**src/rtl/dmem_arbiter_pkg.sv**
```systemverilog
// Shared constants for the data-memory arbiter: sequencer state encodings and
// requester port indices.
package dmem_arbiter_pkg;

    localparam logic [1:0] S_IDLE   = 2'd0;
    localparam logic [1:0] S_ACCESS = 2'd1;
    localparam logic [1:0] S_RESP   = 2'd2;

    localparam logic P_CPU = 1'b0;
    localparam logic P_LDR = 1'b1;

endpackage

```
**src/rtl/dmem_arbiter_rr_pick2.sv**
```systemverilog
// Two-way round-robin picker: a lone eligible port wins outright, a tie goes
// to the port that was not granted last.
module rr_pick2 (
    input  logic [1:0] eligible,
    input  logic       last_gnt,
    output logic       valid,
    output logic       gnt
);

    assign valid = |eligible;
    assign gnt   = (&eligible) ? ~last_gnt : eligible[1];

endmodule

```
**src/rtl/dmem_arbiter.sv**
```systemverilog
// Single-port BRAM arbiter between the CPU data path (port 0) and the UART
// loader (port 1): one word per grant, IDLE -> ACCESS -> RESP.
module dmem_arbiter
    import dmem_arbiter_pkg::*;
#(
    parameter int ADDR_W = 32,
    parameter int DEPTH  = 1024,
    parameter int DATA_W = 32
) (
    input  logic              clk,
    input  logic              rst,
    input  logic              req0,
    input  logic              wr0,
    input  logic [ADDR_W-1:0] addr0,
    input  logic [DATA_W-1:0] wdata0,
    output logic              done0,
    output logic [DATA_W-1:0] rdata0,
    input  logic              req1,
    input  logic              wr1,
    input  logic [ADDR_W-1:0] addr1,
    input  logic [DATA_W-1:0] wdata1,
    output logic              done1,
    output logic [DATA_W-1:0] rdata1,
    input  logic              lock1,
    output logic              err,
    output logic [ADDR_W-1:0] mem_addr,
    output logic              mem_write,
    output logic [DATA_W-1:0] mem_wdata,
    input  logic [DATA_W-1:0] mem_rdata
);

    logic [1:0]        r_state;
    logic              r_gnt;
    logic              r_last_gnt;
    logic              r_wr;
    logic              r_oor;
    logic              r_done0;
    logic              r_done1;
    logic              r_err;
    logic              r_mem_write;
    logic [ADDR_W-1:0] r_mem_addr;
    logic [DATA_W-1:0] r_mem_wdata;
    logic [DATA_W-1:0] r_hold0;
    logic [DATA_W-1:0] r_hold1;

    logic [1:0]        w_eligible;
    logic              w_valid;
    logic              w_gnt;
    logic              w_sel_wr;
    logic [ADDR_W-1:0] w_sel_addr;
    logic [DATA_W-1:0] w_sel_wdata;
    logic              w_sel_oor;
    logic [DATA_W-1:0] w_resp_data;
    logic              w_resp0;
    logic              w_resp1;

    // Lock only masks the CPU at arbitration time; a granted access always runs out.
    assign w_eligible = {req1, req0 & ~lock1};

    rr_pick2 u_pick (
        .eligible (w_eligible),
        .last_gnt (r_last_gnt),
        .valid    (w_valid),
        .gnt      (w_gnt)
    );

    assign w_sel_wr    = (w_gnt == P_LDR) ? wr1    : wr0;
    assign w_sel_addr  = (w_gnt == P_LDR) ? addr1  : addr0;
    assign w_sel_wdata = (w_gnt == P_LDR) ? wdata1 : wdata0;
    assign w_sel_oor   = (w_sel_addr >= ADDR_W'(DEPTH));

    // BRAM output is registered, so its data is only present during RESP.
    assign w_resp_data = (r_oor | r_wr) ? '0 : mem_rdata;
    assign w_resp0     = (r_state == S_RESP) && (r_gnt == P_CPU);
    assign w_resp1     = (r_state == S_RESP) && (r_gnt == P_LDR);

    always_ff @(posedge clk or negedge rst) begin
        if (!rst) begin
            r_state     <= S_IDLE;
            r_gnt       <= P_CPU;
            r_last_gnt  <= P_LDR;
            r_wr        <= 1'b0;
            r_oor       <= 1'b0;
            r_done0     <= 1'b0;
            r_done1     <= 1'b0;
            r_err       <= 1'b0;
            r_mem_write <= 1'b0;
            r_mem_addr  <= '0;
            r_mem_wdata <= '0;
            r_hold0     <= '0;
            r_hold1     <= '0;
        end else begin
            r_done0     <= 1'b0;
            r_done1     <= 1'b0;
            r_err       <= 1'b0;
            r_mem_write <= 1'b0;
            case (r_state)
                S_IDLE: begin
                    if (w_valid) begin
                        r_gnt       <= w_gnt;
                        r_wr        <= w_sel_wr;
                        r_oor       <= w_sel_oor;
                        r_mem_addr  <= w_sel_addr;
                        r_mem_wdata <= w_sel_wdata;
                        r_mem_write <= w_sel_wr & ~w_sel_oor;
                        r_state     <= S_ACCESS;
                    end
                end
                S_ACCESS: begin
                    r_done0 <= (r_gnt == P_CPU);
                    r_done1 <= (r_gnt == P_LDR);
                    r_err   <= r_oor;
                    r_state <= S_RESP;
                end
                S_RESP: begin
                    r_last_gnt <= r_gnt;
                    if (r_gnt == P_CPU) begin
                        r_hold0 <= w_resp_data;
                    end else begin
                        r_hold1 <= w_resp_data;
                    end
                    r_state <= S_IDLE;
                end
                default: r_state <= S_IDLE;
            endcase
        end
    end

    assign done0     = r_done0;
    assign done1     = r_done1;
    assign err       = r_err;
    assign rdata0    = w_resp0 ? w_resp_data : r_hold0;
    assign rdata1    = w_resp1 ? w_resp_data : r_hold1;
    assign mem_addr  = r_mem_addr;
    assign mem_write = r_mem_write;
    assign mem_wdata = r_mem_wdata;

endmodule

```
**config.mk**
```make
export PLATFORM = ihp-sg13g2
export DESIGN_NAME = dmem_arbiter
export DESIGN_NICKNAME = d
export VERILOG_FILES = /design/src/rtl/dmem_arbiter_pkg.sv /design/src/rtl/dmem_arbiter_rr_pick2.sv /design/src/rtl/dmem_arbiter.sv
export SDC_FILE = /design/constraint.sdc
export NUM_CORES = 1
export LEC_CHECK = 0
export ABC_AREA = 1
export BUFFER_PORTS_ARGS = -buffer_cell sg13g2_buf_4
export CAP_MARGIN = 20
export CORE_MARGIN = 17
export CORE_UTILIZATION = 44
export CTS_CLUSTER_DIAMETER = 200
export DETAILED_ROUTE_END_ITERATION = 8
export PLACE_DENSITY = 0.89
export SETUP_SLACK_MARGIN = 0.05
export SYNTH_ARGS = -nofsm -noshare
export SYNTH_HDL_FRONTEND = slang
export SYNTH_SLANG_ARGS = --single-unit
```
**constraint.sdc**
```tcl
create_clock -name clk -period 1.1 [get_ports clk]
set_input_delay 0.165 -clock clk [delete_from_list [all_inputs] [get_ports clk]]
set_output_delay 0.165 -clock clk [all_outputs]
set_load 0.02 [all_outputs]
```
==> results of run 1 <==
==> power breakdown <==
| part | switching (uW) | internal, uW |
|---|---|---|
| Combinational | 6090 | 6350 |
| Clock | 2080 | 4340 |
| Sequential | 860 | 9890 |
| Total | 9030 | 20600 |
==> what timing repair did <==
item                                    4_1_cts  5_1_grt
setup buffers                               145       66
gates cloned                                  0        0
resized for setup                            96      125
hold buffers                                 57        2
pin swaps                                    29       30
endpoints found under the hold margin        45        3
endpoints found under the setup margin      164      181
==> critical path, stage by stage, from the launching register on <==
cell      delay [ns]
dfrbpq_1        0.18
inv_2           0.04
nand2_2         0.07
nor2_2          0.11
buf_8           0.14
buf_2           0.11
nand3_1         0.15
o21ai_1         0.17
buf_4           0.19
==> worst max path at each step <==
stage,from,endpoint,depth (start not counted),slack [ns]
3_5_place_dp,r_state[0]$_DFFE_PN0P_,rdata1[21],8,-0.15
3_3_place_gp,lock1,r_oor$_DFFE_PN0P_,13,-0.09
4_1_cts,r_state[0]$_DFFE_PN0P_,rdata1[14],8,-0.39
2_1_floorplan,r_last_gnt$_DFFE_PN1P_,r_oor$_DFFE_PN0P_,14,0.03
6_report,r_state[0]$_DFFE_PN0P_,rdata1[2],8,-0.59
5_1_grt,r_state[0]$_DFFE_PN0P_,rdata1[16],9,-0.65
==> kinds of logic (layout without fill, tap and decap cells) <==
family	after synthesis	in the layout	share of synthesized area, %
AOI/OAI and AO/OA	168	168	13.76
DFF	138	138	58.05
buffers and inverters	176	855	10.78
muxes	14	14	2.181
and+or+nand+nor	204	204	15.22
==> registers in the layout (all words and copies together) (netlist names), 2 cells and up <==
name / flops
mem_wdata: 32
r_hold0: 32
r_hold1: 32
r_state: 2
mem_addr: 32
==> cell type report <==
cell class	count	share of cell area [%]
flip-flops and latches	138	30.23
clock inverters	10	0.2431
repair buffers	670	42.57
clock buffers	49	6.716
inverters	126	3.200
multi-input cells	386	17.04
==> stage by stage <==
stage | power [uW] | worst slack (ns) | setup TNS (ns) | cell area [um^2]
final | 29610 | -0.5887 | -34.15 | 22400
after CTS | 27300 | -0.3856 | -24.38 | 21670
after global routing | 30530 | -0.6507 | -41.41 | 22400
after detailed placement | 19380 | -0.1542 | -5.961 | 17500
after global placement | 19070 | -0.08516 | -2.376 | 17500
after floorplan | 14180 | 0.03089 | 0 | 11660
==> routing by layer <==
| metal | GRT usage, % | wire length [um] | vias to the layer above |
|---|---|---|---|
| Metal5 | 0.07185 | 105 | - |
| Metal2 | 43.71 | 26210 | 4280 |
| Metal1 | - | - | 3765 |
| Metal4 | 3.704 | 7848 | 16 |
| Metal3 | 20.55 | 18860 | 837 |
==> Yosys cell counts (3+ instances only) <==
cell type    n
a21oi_1     52
buf_1       28
buf_2       12
inv_1      119
inv_4        4
nand2_2     20
nand2b_1     8
nand3b_1     4
mux2_1      14
nand3_1     76
inv_2        3
buf_4        3
nor2_1      16
a22oi_1     42
nor3_1       3
nor2_2       9
o21ai_1     73
nand2_1     66
buf_8        6
dfrbpq_1   138
==> cell usage in the layout (no fill, tap or decap), drive strengths merged, types with 14 or more instances in the layout <==
cell type / count
buf: 660
dfrbpq: 138
inv: 136
nand2: 86
nand3: 76
o21ai: 73
dlygate4sd3: 59
a21oi: 52
a22oi: 42
nor2: 25
mux2: 14
==> results.md, run 1 <==
- R2r endpoint: r_hold0[2]$_DFFE_PN0P_
- Hold path startpoint: wdata0[24]
- Critical path type: flip-flop to primary output
- Top cell type by total area after synthesis: dfrbpq_1
- Post-Syn Area: 11650 um^2
- Lkg Pwr: 0.5364 uW
- Layout cell share with drive strength beyond 1: 41.33%
- Final WS setup: -0.5887 ns
- P&R area growth vs syn: 92.29%
- Diodes inserted: 0
- Core area: 25760 um^2
- DR vias/cell: 6.453
- Max Slew Vio Count: 0
- Final #Nets: 1538
- R2r worst-path depth: 16
- Reg2Reg Setup Slack: -0.55 ns
- Measured slew at the worst slew-check pin: 0.2796 ns
- Relative slew slack: 88.85%
- CP Launch Type: flip-flop
- Vias after detailed routing: 8898
- Clock latency on the worst-skew pair: 0.37 ns
- # fillers: 667
- Hold Slack: 0.01290 ns
- Initial core utilization: 45.22%
- Proportion of synthesized chip area in sequential cells: 58.05%
- IO buf count: 298
- Syn avg cell area: 16.64 um^2
- GRT Overall Usage: 16.22%
- CTS root buffer: buf_8
- Placed cells: 1152
- Finish-stage setup viols: 114
- Maxcap violations: 0
- RSZ-0062 raised after global routing: yes
- Top cell type's share of synthesized area: 58.05%
- Drt drc: 0
- Setup Skew: 0.01134 ns
- PwrDens: 1322 nW/um^2
- Post-Syn Instances: 700
- Crit share post-route: 153.5%
- Num ports: 299
- Worst EP arrival: 1.52 ns
- Worst VDD drop: 19.41 mV
- Final RePlAce weighted congestion: 0.6052
- Area of the multi-input gates: 3816 um^2
- Top cells by area, synth: dfrbpq_1 (58%), nand3_1 (5.9%), o21ai_1 (5.7%)
- CP Capture Type: primary output
- Worst-path clk slew: 0.03 ns
- CTS tree: done
- Ys Warns: 1
- Vias in the first global route: 8604
- Area of the die: 38690 um^2
- Flip-flop and latch area: 6770 um^2
- Remaining Overflow, GRT: 0
- Status: finished, violations left
- Final hold violation count: 0
- HPWL after DPL: 27030 um
- Hold depth: 3
- Fmax achieved: 0.5922 GHz
- CP Max Fanout: 8
- DRT Pass-1 Iters: 5
- CTS sink cnt: 138
- WL/cell: 38.45 um
- Mapped Nets: 867
- H-tree level count: 5
- Clk buf depth: 3
- Overall die width: 196.7 um
- Non-filler cells, final: 1379
- 1st-iter DRT viols: 1072
- Max-fanout violation count: 1
- Hold endpoint: mem_wdata[24]$_DFFE_PN0P_
- CTS Buf Count: 49
- Synth Flop Type: dfrbpq_1
- FF-to-FF Start: r_state[0]$_DFFE_PN0P_
- Fin util: 86.95%
- Post-DRT Antenna Nets: 0
- Row cnt: 42
- Failing checks: max-fanout violations, negative setup slack
- Worst Hold Class: primary input to flip-flop
- Minimum clock period: 1.689 ns
- WP data required: 0.94 ns
- Yosys cell types: 24
- DRT Wirelength: 53020 um
- Antenna violations before repair: 0
- Tap cells: 0
- Pin count of the biggest net entering global routing: 17
- First-pass GRT wire length: 69600 um
- Die height: 196.7 um
- #FFs+latches synth: 138
(Power assumes the default switching activity.)
==> run 2, diff against run 1 <==
--- a/config.mk
+++ b/config.mk
@@ -9,10 +9,11 @@
 export BUFFER_PORTS_ARGS = -buffer_cell sg13g2_buf_4
 export CAP_MARGIN = 20
 export CORE_MARGIN = 17
-export CORE_UTILIZATION = 44
+export CORE_UTILIZATION = 50
 export CTS_CLUSTER_DIAMETER = 200
+export CTS_CLUSTER_SIZE = 8
 export DETAILED_ROUTE_END_ITERATION = 8
-export PLACE_DENSITY = 0.89
+export PLACE_DENSITY = 0.95
 export SETUP_SLACK_MARGIN = 0.05
 export SYNTH_ARGS = -nofsm -noshare
 export SYNTH_HDL_FRONTEND = slang
==> constraint.sdc (replaced) <==
create_clock -name clk -period 2.1 [get_ports clk]
set_input_delay 0.315 -clock clk [delete_from_list [all_inputs] [get_ports clk]]
set_output_delay 0.315 -clock clk [all_outputs]
set_load 0.02 [all_outputs]
==> run 2 against run 1 <==
- the flow finishes with violations (max-fanout violations)
- via count shrank 27%
- non-clock buffer count is 265 lower
- clock power shrank 50%
- routed wire length shrank 37%
- design area is 20% lower
- die area decreased by 10%
- register-to-register slack improved by 0.95 ns
- combinational power fell by 66%
- critical path type unchanged
- largest power group is now registers
- highest routed layer is now Metal4
==> results.md, run 2 (synthesized netlist as in run 1, its figures left out) <==
- Status: finished, violations left
- Failing checks: max-fanout violations
- Total power: 12900 uW
- Tap cells: 0
- Metal3 WL: 14470 um
- Vias in the first global route: 6491
- RSZ-0062 raised after global routing: yes
- Final #Nets: 1273
- Crit share post-route: 91.03%
- First-pass GRT wire length: 48720 um
- PwrDens: 723.6 nW/um^2
- CTS Buf Count: 49
- Clock latency on the worst-skew pair: 0.36 ns
- Area of the multi-input gates: 3642 um^2
- Flip-flop and latch area: 6760 um^2
- WL/cell: 30.02 um
- Drt drc: 0
- CP Launch Type: flip-flop
- Die height: 186.6 um
- Worst EP arrival: 1.60 ns
- CTS root buffer: buf_8
- Worst Hold Class: primary input to flip-flop
- Clk buf depth: 3
- Core area: 22430 um^2
- Largest delay share family, worst path: buffers and inverters
- Relative slew slack: 86.29%
- Max-fanout violation count: 1
- Critical path type: flip-flop to primary output
- Area of the die: 34830 um^2
- Fmax achieved: 0.5231 GHz
- Pin count of the biggest net entering global routing: 17
- IO buf count: 298
- Measured slew at the worst slew-check pin: 0.3437 ns
- DR vias/cell: 5.822
- Commonest cells after routing, fill and taps aside: buf_4 (300), dfrbpq_1 (138), inv_1 (129)
- Max Slew Vio Count: 0
- CP cell instances: nand2_1 > nor2_2 > buf_1 > buf_1 > nand3_1 > o21ai_1 > buf_4
- Metal4 wire length: 1745 um
- Overall die width: 186.6 um
- Setup Skew: 0.007291 ns
- Initial core utilization: 51.92%
- 1st-iter DRT viols: 368
- H-tree level count: 5
- CP Max Fanout: 7
- Worst-path clk slew: 0.03 ns
- Maxcap violations: 0
- Slowest-stage cell, CP: dfrbpq_1
- Row cnt: 39
- DRT Wirelength: 33440 um
- Lkg Pwr: 0.4866 uW
- CP most frequent cell: buf_1
- # fillers: 787
- Worst Path Buf+Inv: 3
- Num ports: 299
- GRT Overall Usage: 12.53%
- P&R area growth vs syn: 53.12%
- Final hold violation count: 0
- CP Capture Type: primary output
- Post-DRT Antenna Nets: 0
- WP data required: 1.78 ns
- Total negative slack: 0 ns
- Diodes inserted: 0
- Finish-stage setup viols: 0
- DRT Pass-1 Iters: 5
- Commonest non-fill, non-tap cell in the layout: buf_4
- Minimum clock period: 1.912 ns
- Final RePlAce weighted congestion: 0.6269
- CTS sink cnt: 138
- HPWL after DPL: 26200 um
- Antenna violations before repair: 0
- Remaining Overflow, GRT: 0
- Worst VDD drop: 25.63 mV
- CTS tree: done
- Slowest stage delay, CP: 0.21 ns
- Routed Metal2 length: 17220 um
- Vias after detailed routing: 6486
- Layout cell share with drive strength beyond 1: 35.64%
==> run 2: worst register-to-register path, stage by stage, from the launching register on <==
cell,delay [ns]
dfrbpq_1,0.19
inv_4,0.04
nand3_1,0.27
nand2_2,0.22
buf_2,0.16
buf_2,0.14
buf_1,0.13
buf_1,0.19
a21oi_1,0.11
a22oi_1,0.12
==> run 2: cell type report <==
| class | instances | area share [%] |
|---|---|---|
| Sequential cell | 138 | 37.91 |
| Timing Repair Buffer | 405 | 28.93 |
| Multi-Input combinational cell | 386 | 20.42 |
| Clock buffer | 49 | 8.434 |
| Inverter | 126 | 3.998 |
| Clock inverter | 10 | 0.3052 |
==> run 2: worst paths after layout <==
| kind | depth (start not counted) | startpoint | slack [ns] | to |
|---|---|---|---|---|
| max | 7 | r_state[1]$_DFFE_PN0P_ | 0.19 | rdata1[25] |
| min | 3 | wdata1[27] | 0.13 | mem_wdata[27]$_DFFE_PN0P_ |
| max reg2reg | 9 | r_last_gnt$_DFFE_PN1P_ | 0.40 | mem_wdata[1]$_DFFE_PN0P_ |
| min reg2reg | 1 | r_gnt$_DFFE_PN0P_ | 0.28 | done0$_DFF_PN0_ |
| max in group asynchronous | 4 | rst | 1.31 | mem_wdata[24]$_DFFE_PN0P_ |
| min in group asynchronous | 1 | rst | 0.19 | r_oor$_DFFE_PN0P_ |
==> run 2: power by group <==
| part | internal [uW] | switching (uW) |
|---|---|---|
| Sequential | 5170 | 360 |
| Combinational | 1880 | 2300 |
| Clock | 2270 | 928 |
| Total | 9320 | 3580 |
==> run 2: layer usage <==
metal / track usage, % / vias to the layer above / share of wire, %
Metal5: 0 / - / 0
Metal3: 19.03 / 233 / 43
Metal4: 0.9912 / 0 / 5.2
Metal2: 31.55 / 3035 / 52
Metal1: - / 3218 / -
==> run 2: stage by stage <==
| step | instances | utilization (%) | hold slack, ns | worst slack (ns) | instance area [um^2] |
|---|---|---|---|---|---|
| 2_1_floorplan | 700 | - | 0.2474 | 0.8907 | 11650 |
| 3_3_place_gp | 1051 | 72.30 | 0.2579 | 0.4743 | 16220 |
| 3_5_place_dp | 1052 | 72.33 | 0.2568 | 0.2750 | 16220 |
| 4_1_cts | 1111 | 79.29 | 0.1130 | 0.05121 | 17790 |
| 5_1_grt | 1114 | 79.50 | 0.1081 | 0.03428 | 17830 |
| 6_report | 1114 | 79.50 | 0.1336 | 0.1884 | 17830 |
==> run 2: what timing repair did <==
action,in CTS,in global routing
resized for setup,1,3
setup buffers,0,3
setup endpoints to repair,4,27
hold buffers,0,0
pin swaps,0,1
==> run 3, diff against run 2 <==
--- a/config.mk
+++ b/config.mk
@@ -5,10 +5,10 @@
 export SDC_FILE = /design/constraint.sdc
 export NUM_CORES = 1
 export LEC_CHECK = 0
-export ABC_AREA = 1
 export BUFFER_PORTS_ARGS = -buffer_cell sg13g2_buf_4
 export CAP_MARGIN = 20
-export CORE_MARGIN = 17
+export CORE_ASPECT_RATIO = 1.2
+export CORE_MARGIN = 24
 export CORE_UTILIZATION = 50
 export CTS_CLUSTER_DIAMETER = 200
 export CTS_CLUSTER_SIZE = 8
==> run 3 against run 2 <==
- highest routed layer is now Metal5
- critical path type unchanged
- final cell count is 19% lower
- the run still ends with max-fanout violations unresolved
- power is 9.3% lower
- combinational power is 21% lower
- sequential cell count stayed put
- sequential power is 5.6% lower
- largest power group unchanged
- critical path depth stayed put
- synthesized cell count is 28% lower
- setup slack better by 0.0011 ns
- first-iteration DRC count is 29% lower
- routed wire length is 6.5% lower
==> results.md, run 3 <==
- Status: finished, violations left
- Failing checks: max-fanout violations
- CP cell instances: nand2b_1 > or2_1 > buf_1 > buf_1 > nand2_1 > o21ai_1 > buf_4
- Final RePlAce weighted congestion: 0.6211
- Crit share post-route: 90.98%
- Top cell type by total area after synthesis: dfrbpq_1
- Yosys cell types: 23
- Lkg Pwr: 0.5290 uW
- Top cell type's share of synthesized area: 58.93%
- Proportion of synthesized chip area in sequential cells: 58.93%
- Synth top cells by count: dfrbpq_1 (138), mux2_1 (130), nand2_1 (99), o21ai_1 (69), buf_1 (11)
- CP Capture Type: primary output
- Maxcap violations: 0
- CP Launch Type: flip-flop
- CTS root buffer: buf_8
- Post-synthesis mux area share: 20.56%
- Fmax achieved: 0.5234 GHz
- Reg2Reg Setup Slack: 0.76 ns
- Die height: 213.9 um
- Synth Flop Type: dfrbpq_1
- Hold path startpoint: mem_rdata[18]
- Tap cells: 0
- Crit path from: r_state[0]$_DFFE_PN0P_
- Complex-gate fraction of the synthesized area: 5.677%
- RSZ-0062 raised after global routing: no
- First-pass GRT wire length: 44780 um
- Drt drc: 0
- Initial core utilization: 51.06%
- Post-Syn Instances: 506
- Max-fanout violation count: 1
- Ys Warns: 1
- Syn avg cell area: 22.67 um^2
- FF-to-FF Start: r_last_gnt$_DFFE_PN1P_
- Antenna violations before repair: 0
- Overall die width: 186.3 um
- WL/cell: 34.71 um
- WP data required: 1.78 ns
- Worst Hold Class: primary input to flip-flop
- Minimum clock period: 1.910 ns
- Relative slew slack: 85.76%
- Setup Skew: 0.01239 ns
- Vias in the first global route: 5542
- Critical path type: flip-flop to primary output
- CP Max Fanout: 8
- Final hold violation count: 0
- Clock latency on the worst-skew pair: 0.37 ns
- Diodes inserted: 0
- # fillers: 782
- CTS Buf Count: 49
- Worst-path clk slew: 0.02 ns
- Finish-stage setup viols: 0
- Worst EP arrival: 1.60 ns
- Core area: 22470 um^2
- IO buf count: 298
- Slowest stage delay, CP: 0.21 ns
- Worst Path Buf+Inv: 3
- #FFs+latches synth: 138
- Commonest non-fill, non-tap cell in the layout: buf_4
- Vias after detailed routing: 5228
- CP most frequent cell: buf_1
- Simple-gate share of the synthesized area: 9.015%
- Remaining Overflow, GRT: 0
- CTS tree: done
- Clk buf depth: 3
- Final instance area: 17260 um^2
- Post-synthesis xor/xnor area fraction: 0%
- 1st-iter DRT viols: 261
- Row cnt: 43
- Area of the die: 39850 um^2
- Dpl cell area: 15680 um^2
- Largest delay share family, worst path: buffers and inverters
- Flip-flop and latch area: 6760 um^2
- Num ports: 299
- CTS sink cnt: 138
- Largest family of logic cells by synthesized area: multiplexers
- Top cells by area, synth: dfrbpq_1 (59%), mux2_1 (21%), nand2_1 (6.3%)
- DRT Wirelength: 31280 um
- Commonest cells after routing, fill and taps aside: buf_4 (301), dfrbpq_1 (138), mux2_1 (130)
- DRT Pass-1 Iters: 4
- PwrDens: 678.3 nW/um^2
- GRT Overall Usage: 10.31%
- P&R area growth vs syn: 50.44%
- Post-Syn Area: 11470 um^2
- Final #Nets: 1060
- Total negative slack: 0 ns
- Area of the multi-input gates: 4044 um^2
- H-tree level count: 5
- Most common cell in the netlist: dfrbpq_1
- Worst VDD drop: 6.415 mV
- Layout cell share with drive strength beyond 1: 39.73%
- DR vias/cell: 5.802
- Measured slew at the worst slew-check pin: 0.3570 ns
- Pin count of the biggest net entering global routing: 17
- HPWL after DPL: 26010 um
- Mapped Nets: 673
- Slowest-stage cell, CP: buf_1
- Post-DRT Antenna Nets: 0
- Max Slew Vio Count: 0
run 3: worst paths after layout:
kind                                        endpoint  cells after the start
setup / recovery                          rdata0[10]                      7
hold / removal               r_hold1[18]$_DFFE_PN0P_                      3
setup reg to reg           mem_wdata[22]$_DFFE_PN0P_                      6
hold reg to reg              r_hold1[28]$_DFFE_PN0P_                      2
max in group asynchronous     r_hold0[0]$_DFFE_PN0P_                      4
min in group asynchronous    r_hold0[23]$_DFFE_PN0P_                      2
run 3: metrics by stage:
| step | hold WS [ns] | util (%) | power [uW] | setup WS (ns) | instances |
|---|---|---|---|---|---|
| 2_1_floorplan | 0.2601 | - | 6977 | 0.9662 | 506 |
| 3_3_place_gp | 0.2781 | 69.78 | 8423 | 0.5735 | 840 |
| 3_5_place_dp | 0.2896 | 69.78 | 8533 | 0.5469 | 840 |
| 4_1_cts | 0.1364 | 76.71 | 11760 | 0.1317 | 899 |
| 5_1_grt | 0.1377 | 76.81 | 12130 | 0.07038 | 901 |
| 6_report | 0.1593 | 76.81 | 11710 | 0.1895 | 901 |
run 3: cells by family after synthesis:
logic type	after synthesis
mux	130
compound gates	71
buf+inv	36
simple gates	131
flops	138
run 3: repair_timing:
action                                  CTS  global route
endpoints found under the setup margin    0             4
resized for setup                         0             0
setup buffers                             0             2
hold buffers                              0             0
run 3: cell type report:
cell class,count,area share [%]
repair buffers,370,28.27
clock buffers,49,8.715
clock inverters,10,0.3154
inverters,2,0.09462
multi-input cells,332,23.43
flip-flops and latches,138,39.17
run 3: worst reg2reg max path, stage by stage, from the launching register on:
cell and delay [ns]:
dfrbpq_1 0.19, o21ai_1 0.13, buf_4 0.14, buf_1 0.16, buf_1 0.26, mux2_1 0.22
mux2_1 0.12
run 3: per-layer routing:
metal / track usage, % / vias to the layer above / share of wire, % / wire (um)
Metal3: 16.60 / 110 / 46 / 14340
Metal5: 0 / - / 0.0032 / 1
Metal1: - / 2660 / - / -
Metal2: 25.60 / 2456 / 52 / 16410
Metal4: 0 / 2 / 1.7 / 523
run 3: report_power, final:
group          switching (uW)  internal, uW  total, uW
registers                 328          4890       5220
logic                    1570          1720       3290
clock network             930          2270       3200
total                    2830          8870      11700
